<file path="src/rtl/mips_pkg.sv">
// mips_pkg: shared constants for the fetch stage.
package mips_pkg;
    localparam int          INSTR_W            = 32;
    localparam logic [31:0] NOP_INSTR          = 32'h0000_0000;
    localparam logic [31:0] DEFAULT_RESET_PC   = 32'h0000_0000;
    localparam logic [31:0] DEFAULT_EXC_VECTOR = 32'h8000_0180;
endpackage

</file>
<file path="src/rtl/pc_reg.sv">
// pc_reg: 32-bit program counter with synchronous reset and load enable.
module pc_reg
    import mips_pkg::*;
#(
    parameter logic [31:0] RESET_PC = DEFAULT_RESET_PC
) (
    input  logic        clk,
    input  logic        rst,
    input  logic        en_i,
    input  logic [31:0] d_i,
    output logic [31:0] q_o
);
    logic [31:0] pc_q;

    always_ff @(posedge clk) begin
        if (rst) pc_q <= RESET_PC;
        else if (en_i) pc_q <= d_i;
    end

    assign q_o = pc_q;
endmodule

</file>
<file path="src/rtl/fetch_stage.sv">
// fetch_stage: PC selection and IF/ID pipeline register.
// Define FETCH_MISALIGN_TRAP_EN to trap misaligned redirect targets to EXC_VECTOR.
module fetch_stage
    import mips_pkg::*;
#(
    parameter logic [31:0] RESET_PC   = DEFAULT_RESET_PC,
    parameter logic [31:0] EXC_VECTOR = DEFAULT_EXC_VECTOR
) (
    input  logic               clk,
    input  logic               rst,
    input  logic               stall,
    input  logic               branch_taken,
    input  logic [31:0]        branch_target,
    input  logic               jump,
    input  logic [31:0]        jump_target,
    output logic [31:0]        imem_addr,
    input  logic [INSTR_W-1:0] imem_rdata,
    output logic [INSTR_W-1:0] if_id_instr,
    output logic [31:0]        if_id_pc4,
    output logic               if_id_valid,
    output logic               misalign_exc
);
    logic [31:0]        pc_q, pc_d, pc4, target;
    logic               redirect;
    logic [INSTR_W-1:0] instr_q, instr_d;
    logic [31:0]        pc4_q, pc4_d;
    logic               valid_q, valid_d;

    assign pc4      = pc_q + 32'h4;
    assign redirect = branch_taken | jump;
    // The branch is older than the jump, so it wins when both resolve together.
    assign target   = branch_taken ? branch_target : jump_target;

`ifdef FETCH_MISALIGN_TRAP_EN
    logic exc_q;
    logic misaligned;

    assign misaligned = redirect & (|target[1:0]);
    assign pc_d       = misaligned ? EXC_VECTOR : redirect ? target : pc4;

    always_ff @(posedge clk) begin
        if (rst) exc_q <= 1'b0;
        else if (misaligned) exc_q <= 1'b1;
    end

    assign misalign_exc = exc_q;
`else
    logic unused_exc_vector;

    assign unused_exc_vector = ^EXC_VECTOR;
    assign pc_d              = redirect ? target : pc4;
    assign misalign_exc      = 1'b0;
`endif

    pc_reg #(.RESET_PC(RESET_PC)) u_pc_reg (
        .clk  (clk),
        .rst  (rst),
        .en_i (redirect | ~stall),
        .d_i  (pc_d),
        .q_o  (pc_q)
    );

    always_comb begin
        instr_d = redirect ? NOP_INSTR : stall ? instr_q : imem_rdata;
        pc4_d   = redirect ? 32'h0 : stall ? pc4_q : pc4;
        valid_d = redirect ? 1'b0 : stall ? valid_q : 1'b1;
    end

    always_ff @(posedge clk) begin
        if (rst) begin
            instr_q <= NOP_INSTR;
            pc4_q   <= 32'h0;
            valid_q <= 1'b0;
        end else begin
            instr_q <= instr_d;
            pc4_q   <= pc4_d;
            valid_q <= valid_d;
        end
    end

    assign imem_addr   = pc_q;
    assign if_id_instr = instr_q;
    assign if_id_pc4   = pc4_q;
    assign if_id_valid = valid_q;
endmodule

</file>
<file path="config.mk">
export PLATFORM = asap7
export DESIGN_NAME = fetch_stage
export DESIGN_NICKNAME = d
export VERILOG_FILES = /design/src/rtl/mips_pkg.sv /design/src/rtl/pc_reg.sv /design/src/rtl/fetch_stage.sv
export SDC_FILE = /design/constraint.sdc
export NUM_CORES = 1
export LEC_CHECK = 0
export BUFFER_PORTS_ARGS = -buffer_cell BUFx2_ASAP7_75t_R
export CAP_MARGIN = 20
export CORE_AREA = 1 1 14.5 14.7
export CORNER = BC
export CTS_BUF_LIST = BUFx4_ASAP7_75t_R
export DETAILED_ROUTE_END_ITERATION = 7
export DIE_AREA = 0 0 15.5 15.7
export PLACE_DENSITY_LB_ADDON = 0.08
export RECOVER_POWER = 50
export SLEW_MARGIN = 15
export SYNTH_ARGS = -nofsm -noshare
export SYNTH_HDL_FRONTEND = slang
export SYNTH_HIERARCHICAL = 1
export SYNTH_MINIMUM_KEEP_SIZE = 0
export SYNTH_SLANG_ARGS = --single-unit
</file>
<file path="constraint.sdc">
# times in ps, capacitances in fF
create_clock -name clk -period 215 [get_ports clk]
set_input_delay 43 -clock clk [delete_from_list [all_inputs] [get_ports clk]]
set_output_delay 43 -clock clk [all_outputs]
set_load 2 [all_outputs]
</file>
==> results of run 1 <==
critical path, stage by stage, from the launching register on:
cell and delay (ps):
DFFHQNx1 41, INVx1 11, AND4x2 32, AND5x2 40, AND5x2 30, XOR2x1 17
AO222x2 21, NAND2x1 8, AOI21x1 8
Yosys cell counts (all sizes together) (8+ instances only):
| master | number |
|---|---|
| OR2 | 72 |
| BUF | 46 |
| OA21 | 18 |
| INV | 106 |
| NAND2 | 68 |
| AND4 | 27 |
| XOR2 | 15 |
| XNOR2 | 8 |
| OA211 | 67 |
| AO21 | 20 |
| AOI21 | 36 |
| AND3 | 15 |
| DFFHQN | 97 |
| AND2 | 17 |
metal layers:
layer	part of all wire	global-route usage
M2	0.42	0.234
M3	0.45	0.192
M4	0.080	0.0265
M5	0.048	0.0351
M6	0	0
M7	0	0
cells by family (layout without fill, tap and decap cells):
family                    Yosys count  in the layout
AOI/OAI and AO/OA                 161            161
xor gates and xnor gates           23             23
buffers and inverters             152            374
DFF                                97             97
other                               1              1
and+or+nand+nor                   218            218
power breakdown:
part	total [mW]	internal, mW	switching (mW)	leakage (nW)
Clock	0.410	0.132	0.279	1.31
Sequential	0.723	0.709	0.0142	15.8
Combinational	0.362	0.186	0.176	50.2
Total	1.50	1.03	0.469	67.4
worst min-delay path by stage:
stage	from	to	slack, ps	cells past startpoint
3_3_place_gp	u_pc_reg/q_o[21]$_SDFFE_PP0P_	u_pc_reg/q_o[21]$_SDFFE_PP0P_	46	2
4_1_cts	imem_rdata[17]	if_id_instr[17]$_SDFFE_PP0N_	14	3
6_report	imem_rdata[17]	if_id_instr[17]$_SDFFE_PP0N_	17	3
2_1_floorplan	u_pc_reg/q_o[10]$_SDFFE_PP0P_	u_pc_reg/q_o[10]$_SDFFE_PP0P_	45	2
3_5_place_dp	u_pc_reg/q_o[10]$_SDFFE_PP0P_	u_pc_reg/q_o[10]$_SDFFE_PP0P_	46	2
5_1_grt	imem_rdata[17]	if_id_instr[17]$_SDFFE_PP0N_	13	3
stage by stage:
stage | total power [mW] | area [sq um] | std cells
detailed placement | 1.11 | 97.4 | 950
CTS | 1.50 | 99.8 | 969
global placement | 1.10 | 97.4 | 950
floorplan | 0.999 | 80.1 | 652
global route | 1.54 | 100 | 974
finish | 1.50 | 100 | 974
state kept, by name, summed over array words and instances, names as in the netlist:
name / count
if_id_pc4: 32
if_id_valid: 1
if_id_instr: 32
u_pc_reg/q_o: 32
layout make-up:
class | instances | share of cell area
well taps | 100 | 0.0291
inverters | 106 | 0.0468
tie cells | 1 | 0.000436
flip-flops and latches | 97 | 0.282
clock buffers | 9 | 0.00916
clock inverters | 7 | 0.0119
multi-input cells | 402 | 0.426
repair buffers | 252 | 0.195
layout by cell type (no fill, tap or decap), types with 4 or more instances in the layout:
master and n:
AND2x2 17, AND3x1 15, AND4x1 26, AO21x1 19, AO222x2 7, AO22x1 4, AOI21x1 36, BUFx2 199
BUFx3 47, BUFx4 9, BUFx6f 6, DFFHQNx1 97, INVx1 102, INVx2 4, NAND2x1 66, NOR2x1 7
OA211x2 67, OA21x2 18, OA22x2 4, OR2x2 68, OR2x4 4, OR3x1 7, XNOR2x2 8, XOR2x1 5
XOR2x2 10
repair_timing:
action | 4_1_cts | 5_1_grt
setup buffers | 3 | 4
hold buffers | 0 | 0
endpoints found under the setup margin | 12 | 19
pin swaps | 4 | 15
hold endpoints to repair | 0 | 0
cloned | 0 | 1
gates resized for setup | 1 | 3
==> impl_metrics.toml, run 1 <==
[timing]
hold_viol_final = 0
worstMarginPinSlew_ps = 118
setup_viol = 15
min_period_over_period = 1.05
rsz0062_at_grt = "yes"
tns_ps = -102
whs_ps = 16.6
slew_headroom = 0.633
setup_slack_ps = -9.76
slew_violations = 0
timing.fmax_mhz = 4450
fin_skew_ps = 3.45
period_needed_ps = 225

[route]
wl_m2_microns = 856
first_pass_iters = 3
drcViolationCount = 0
vias_per_cell = 6.70
drt-total-wl_microns = 2040
route.m4.wl_microns = 163
vias = 6529
routedWlPerCell_microns = 2.10
drt-initial-drc-count = 94
antenna_left = 0
wl_m3_microns = 922

[layout]
area_delta_synth_final_pct = 25.5
antennaDiodeCount = 0
nNetsFinal = 970
multi_input_area_sq_um = 42.7
regArea_sq_um = 28.3
post-route-util = 0.552
final_layout_size_suffix_gt1_frac = 0.551
fillCellCount = 1054

[critical_path]
rr_endpoint = "u_pc_reg/q_o[27]$_SDFFE_PP0P_"
arrival_ps = 263
critPathLaunch = "u_pc_reg/q_o[5]$_SDFFE_PP0P_"
crit_end = "u_pc_reg/q_o[27]$_SDFFE_PP0P_"
cp-start-kind = "flip-flop"
required_ps = 253
reg2regPathDepth = 8
worstReg2RegStart = "u_pc_reg/q_o[5]$_SDFFE_PP0P_"
rrSetupSlack_ps = -10
crit_type = "reg2reg"
worst-path-max-fanout = 8
critPathCaptureType = "flip-flop"

[die]
core_sq_um = 182
die-area_sq_um = 243
die-width_microns = 15.5
rows = 50
ioPinCount = 199
fp.dieH_microns = 15.7
start_util = 0.440

[power]
powerDensity_nw_per_um2 = 14900
p_leak_nw = 67.4
ir_drop_mv = 4.06

[synth]
yosysSeqAreaShare = 0.354
ys_seq_elements = 97
syn-num-nets = 753
synthAdderAreaFrac = 0
synth-simple-area-share = 0.249
synthXorXnorAreaFrac = 0.0471
synth_top_area_frac = 0.354
synth_comb_area_leader = "simple AND/OR/NAND/NOR gates"
synthFlopType = "DFFHQNx1"
synth_cells = 652
post-synth-top-area-cell = "DFFHQNx1"
avgSynthCellArea_sq_um = 0.123
ys_types = 31
synth_async_sr_flop_share = 0
synth-compound-area-share = 0.234
syn-cell-area_sq_um = 79.9
ys_top_cells_by_area = "DFFHQNx1 35%, OA211x2 9.8%, NAND2x1 7.4%, OR2x2 7.4%, INVx1 5.8%"
yosys_warnings = 33

[clocking]
ctsHtreeMaxLevel = 3
clkSinkCount = 97
clkTransAtPathRegs_ps = 23
cts_buffers = 9
cts.path.max_buffers = 2
root_buffer = "BUFx4"
clkLatencyLatePin_ps = 50
cts_tree = "built"

[placed_design]
place_congestion = 0.565
dp_hpwl_microns = 1530
numPortBuffers = 197
pre_cts_slack_ps = -7.65

[global_routing]
overflow = 0
grt_pass1_wl_microns = 3140
grt_max_degree = 52
grt_pass1_vias = 6292
track_usage = 0.100

[run_status]
status = "complete, but fails checks"
violations = "negative setup slack"

[run]
drv_cap = 0

[min_path]
hp-class = "in2reg"
Note: power is estimated with default switching activity, not from simulation.
==> run 2: changes to the inputs <==
--- a/config.mk
+++ b/config.mk
@@ -20,3 +20,4 @@
 export SYNTH_HIERARCHICAL = 1
 export SYNTH_MINIMUM_KEEP_SIZE = 0
 export SYNTH_SLANG_ARGS = --single-unit
+export TNS_END_PERCENT = 20
==> run 2 against run 1 <==
The flow still finishes with violations (negative setup slack). Highest routed layer unchanged. Count of clock-buffer cells in the layout stayed put. Critical path type unchanged. Largest power group unchanged. Worst hold slack worse by 0.63 ps. Utilization up 0.16 points. Non-clock buffer count is 7 higher.
==> impl_metrics.toml, run 2 (synthesis gave the netlist of run 1 again) <==
[min_path]
hp-start = "imem_rdata[17]"
min_delay_path_depth = 3
hold_end = "if_id_instr[17]$_SDFFE_PP0N_"
hp-class = "in2reg"

[global_routing]
grt_pass1_vias = 6253
grt_pass1_wl_microns = 3140
overflow = 0
track_usage = 0.0998
grt_max_degree = 46

[layout]
final_layout_size_suffix_gt1_frac = 0.552
instances_no_fill = 981
nNetsFinal = 977
antennaDiodeCount = 0
area_delta_synth_final_pct = 25.8
final_common_cell = "BUFx2"
final_cell_mix = "200 x BUFx2, 104 x INVx1, 97 x DFFHQNx1"
post-route-util = 0.554

[run_status]
status = "complete, but fails checks"
violations = "negative setup slack"

[clocking]
clkLatencyLatePin_ps = 51
clkTransAtPathRegs_ps = 24
clkSinkCount = 97
root_buffer = "BUFx4"
cts_tree = "built"
cts.path.max_buffers = 2
cts_hold_buf = 0
ctsHtreeMaxLevel = 3
cts_buffers = 9

[timing]
hold_viol_final = 0
tns_ps = -79.4
setup_slack_ps = -7.31
setup_viol = 16
period_needed_ps = 222
rsz0062_at_grt = "yes"
min_period_over_period = 1.03
timing.fmax_mhz = 4500
fin_skew_ps = 3.91
slew_violations = 0
slew_headroom = 0.624
worstMarginPinSlew_ps = 120

[route]
antenna_left = 0
vias = 6462
vias_per_cell = 6.59
drt-initial-drc-count = 107
drcViolationCount = 0
routedWlPerCell_microns = 2.07
first_pass_iters = 4
drt-total-wl_microns = 2030

[placed_design]
dp_hpwl_microns = 1530
numPortBuffers = 197
place_inst = 955
place_congestion = 0.561

[power]
finalPower_mw = 1.51
powerDensity_nw_per_um2 = 15000
p_leak_nw = 68.1
ir_drop_mv = 4.36

[die]
rows = 50
start_util = 0.440
fp.dieH_microns = 15.7
ioPinCount = 199
die-area_sq_um = 243
core_sq_um = 182
die-width_microns = 15.5

[critical_path]
crit_type = "reg2reg"
required_ps = 253
worst-path-max-fanout = 8
rr_endpoint = "u_pc_reg/q_o[27]$_SDFFE_PP0P_"
rrSetupSlack_ps = -7
reg2regPathDepth = 8
worstReg2RegStart = "u_pc_reg/q_o[4]$_SDFFE_PP0P_"
cp-start-kind = "flip-flop"
critPathCaptureType = "flip-flop"
arrival_ps = 261

[run]
drv_cap = 0
[run 2: changes by cell type in the layout (fill, tap and decap cells not counted), sizes merged]
| cell | delta |
|---|---|
| CKINVDC | -2 |
| INV | +2 |
| BUF | +7 |
[run 2: layout make-up]
type | count | area [sq um]
timing repair buffer | 259 | 20.2
inverter | 106 | 4.67
fill | 1052 | 81.0
clock inverter | 7 | 0.860
clock buffer | 9 | 0.919
sequential | 97 | 28.3
tap | 100 | 2.92
tie | 1 | 0.0437
multi-input combinational | 402 | 42.6
[run 2: through the flow]
step | instance area (sq um) | hold WS [ps] | setup slack [ps]
floorplan | 80.1 | 45.3 | -10.6
global placement | 97.8 | 46.1 | -4.78
detailed placement | 97.8 | 46.0 | -8.98
CTS | 99.7 | 13.3 | -7.05
global route | 101 | 12.8 | -14.2
finish | 101 | 15.9 | -7.31
[run 2: worst max-delay path by stage]
stage                                      start                       endpoint  slack (ps)
floorplan           u_pc_reg/q_o[2]$_SDFFE_PP0P_  u_pc_reg/q_o[19]$_SDFFE_PP0P_         -11
global placement    u_pc_reg/q_o[8]$_SDFFE_PP0P_  u_pc_reg/q_o[31]$_SDFFE_PP0P_          -5
detailed placement  u_pc_reg/q_o[4]$_SDFFE_PP0P_  u_pc_reg/q_o[31]$_SDFFE_PP0P_          -9
CTS                 u_pc_reg/q_o[8]$_SDFFE_PP0P_  u_pc_reg/q_o[18]$_SDFFE_PP0P_          -7
global route        u_pc_reg/q_o[4]$_SDFFE_PP0P_  u_pc_reg/q_o[21]$_SDFFE_PP0P_         -14
finish              u_pc_reg/q_o[4]$_SDFFE_PP0P_  u_pc_reg/q_o[27]$_SDFFE_PP0P_          -7
[run 2: where the power goes]
| part | leakage (nW) | internal [mW] | switching, mW |
|---|---|---|---|
| registers | 15.8 | 0.709 | 0.0137 |
| logic | 50.8 | 0.190 | 0.176 |
| clock network | 1.42 | 0.136 | 0.287 |
| total | 68.1 | 1.03 | 0.477 |
[run 2: what timing repair did]
item	in CTS	in global routing
gates cloned	0	1
gates resized for setup	2	3
pin swaps	4	15
setup buffers	1	8
setup endpoints to repair	12	18
[run 2: per-layer routing]
metal / global-route usage / wire length, microns
M6: 0 / 0
M5: 0.0375 / 104
M7: 0 / 0
M2: 0.231 / 841
M3: 0.189 / 912
M4: 0.0301 / 173
[run 2: critical path, cell delays in order, from the launching register on]
cell and delay (ps):
DFFHQNx1 40, INVx1 11, AND4x2 34, AND5x2 37, AND5x2 32, XOR2x1 17
AO222x2 20, NAND2x1 7, AOI21x1 9
==> run 3: changes to the inputs <==
--- a/config.mk
+++ b/config.mk
@@ -5,14 +5,15 @@
 export SDC_FILE = /design/constraint.sdc
 export NUM_CORES = 1
 export LEC_CHECK = 0
+export ABC_AREA = 1
 export BUFFER_PORTS_ARGS = -buffer_cell BUFx2_ASAP7_75t_R
 export CAP_MARGIN = 20
-export CORE_AREA = 1 1 14.5 14.7
+export CORE_AREA = 1 1 15.2 15.4
 export CORNER = BC
 export CTS_BUF_LIST = BUFx4_ASAP7_75t_R
 export DETAILED_ROUTE_END_ITERATION = 7
-export DIE_AREA = 0 0 15.5 15.7
-export PLACE_DENSITY_LB_ADDON = 0.08
+export DIE_AREA = 0 0 16.2 16.4
+export PLACE_DENSITY = 0.73
 export RECOVER_POWER = 50
 export SLEW_MARGIN = 15
 export SYNTH_ARGS = -nofsm -noshare
==> run 3 against run 2 <==
The run now ends clean. First-iteration DRC count shrank 7.5%. Global-route usage shrank 1.3 points. Worst hold slack gained 0.58 ps. Final cell count grew 5.8%. Sequential share of layout area shrank 1.5 points. Setup slack gained 20 ps.
==> impl_metrics.toml, run 3 <==
[run_status]
status = "completed"

[critical_path]
critPathLaunch = "u_pc_reg/q_o[23]$_SDFFE_PP0P_"
critPathCaptureType = "flip-flop"
required_ps = 259
rr_endpoint = "u_pc_reg/q_o[28]$_SDFFE_PP0P_"
crit_type = "reg2reg"
worst-path-max-fanout = 5
rrSetupSlack_ps = 13
arrival_ps = 246
crit_end = "u_pc_reg/q_o[28]$_SDFFE_PP0P_"
reg2regPathDepth = 10
worstReg2RegStart = "u_pc_reg/q_o[23]$_SDFFE_PP0P_"
cp-start-kind = "flip-flop"

[placed_design]
pre_cts_slack_ps = 10.5
numPortBuffers = 197
place_congestion = 0.555
dp_hpwl_microns = 1500
place_inst = 1022
placed_area_sq_um = 105

[route]
vias_per_cell = 6.08
drcViolationCount = 0
vias = 6315
drt-total-wl_microns = 1900
first_pass_iters = 3
antenna_left = 0
drt-initial-drc-count = 99
routedWlPerCell_microns = 1.83

[die]
die-area_sq_um = 266
ioPinCount = 199
die-width_microns = 16.2
fp.dieH_microns = 16.4
rows = 53
start_util = 0.436
core_sq_um = 202

[global_routing]
overflow = 0
grt_pass1_wl_microns = 2950
track_usage = 0.0871
grt_pass1_vias = 6106
grt_max_degree = 49

[timing]
tns_ps = 0
fin_skew_ps = 4.71
period_needed_ps = 202
setup_viol = 0
rsz0062_at_grt = "no"
setup_slack_ps = 12.7
hold_viol_final = 0
slew_violations = 0
min_period_over_period = 0.941
timing.fmax_mhz = 4940
slew_headroom = 0.620
worstMarginPinSlew_ps = 122

[clocking]
root_buffer = "BUFx4"
clkLatencyLatePin_ps = 51
clkSinkCount = 97
cts_resized = 0
cts_buffers = 9
cts.path.max_buffers = 2
clkTransAtPathRegs_ps = 23
post-cts-setup-buffers = 0
cts_tree = "built"
cts_hold_buf = 0
ctsHtreeMaxLevel = 3

[layout]
area_delta_synth_final_pct = 19.9
final_layout_size_suffix_gt1_frac = 0.427
stdcell_area_sq_um = 106
final_common_cell = "BUFx2"
instances_no_fill = 1038
post-route-util = 0.523
nNetsFinal = 1028
antennaDiodeCount = 0
final_cell_mix = "199 x BUFx2, 131 x INVx1, 97 x DFFHQNx1"

[min_path]
hp-start = "imem_rdata[16]"
hp-class = "in2reg"

[synth]
ys_types = 24
synth_cells = 729
avgSynthCellArea_sq_um = 0.121
syn-num-nets = 830
ys_seq_elements = 97
synthFlopType = "DFFHQNx1"
yosys_warnings = 33
ys_top_cells_by_area = "DFFHQNx1 32%, NOR2x2 11%, NOR2x1 7.6%, OAI21x1 7.0%, INVx1 6.5%"
yosys-top-cells-count = "131 x INVx1, 97 x DFFHQNx1, 77 x NOR2x1"
synth.most_common_cell = "INVx1"
yosysSeqAreaShare = 0.320
synth_async_sr_flop_share = 0
synth_top_area_frac = 0.320
syn-cell-area_sq_um = 88.4
post-synth-top-area-cell = "DFFHQNx1"

[run]
drv_cap = 0

[power]
p_leak_nw = 62.9
ir_drop_mv = 3.70
powerDensity_nw_per_um2 = 14200
## run 3: worst min path at each step
stage,to,slack [ps],cells after the start
finish,if_id_instr[16]$_SDFFE_PP0N_,17,3
CTS,if_id_instr[9]$_SDFFE_PP0N_,15,3
detailed placement,if_id_pc4[30]$_SDFFE_PP0N_,45,2
global placement,if_id_pc4[14]$_SDFFE_PP0N_,45,2
floorplan,if_id_pc4[31]$_SDFFE_PP0N_,44,2
global route,if_id_instr[17]$_SDFFE_PP0N_,14,3
## run 3: final cells by class
class	instances	area (sq um)
fill	1142	96.5
inverter	134	6.05
clock inverter	5	0.394
clock buffer	11	1.12
multi-input combinational	457	49.7
timing repair buffer	227	17.2
tie	1	0.0437
sequential	97	28.3
tap	106	3.09
## run 3: kinds of logic (layout without fill, tap and decap cells)
family	after synthesis	after routing	share of synthesized area
XOR/XNOR	29	29	0.0526
buffers and inverters	174	377	0.114
AO/OA/AOI/OAI	185	185	0.227
other	1	1	0.000495
flip-flops	97	97	0.320
AND/OR/NAND/NOR	243	243	0.286
## run 3: where the power goes
part	internal (mW)	switching, mW	total, mW
sequential	0.709	0.0103	0.719
clock	0.135	0.239	0.374
combinational	0.183	0.229	0.411
total	1.03	0.478	1.51
## run 3: per-stage QoR
stage                     total power, mW  hold WS [ps]
final                                1.51          16.5
after global routing                 1.55          13.8
after CTS                            1.52          14.6
after detailed placement             1.16          45.1
after global placement               1.16          45.2
after floorplan                      1.06          44.0
## run 3: metal layers
layer | global-route usage | wire (microns) | share of wire | vias to the layer above
M7 | 0 | 0 | 0 | -
M6 | 0 | 0 | 0 | 0
M5 | 0.0285 | 81 | 0.043 | 0
M4 | 0.0313 | 185 | 0.097 | 90
M3 | 0.168 | 876 | 0.46 | 307
M2 | 0.198 | 755 | 0.40 | 3286
M1 | - | - | - | 2632
## run 3: worst max-delay path, cell delays in order (launching register included)
cell and delay [ps]:
DFFHQNx1 39, INVx1 18, NAND2x1 29, NOR2x1 15, NAND2x1 14, NOR2x1 10
NAND2x1 11, XOR2x2 24, OAI21x1 13, NOR2x2 13, NOR2x2 8
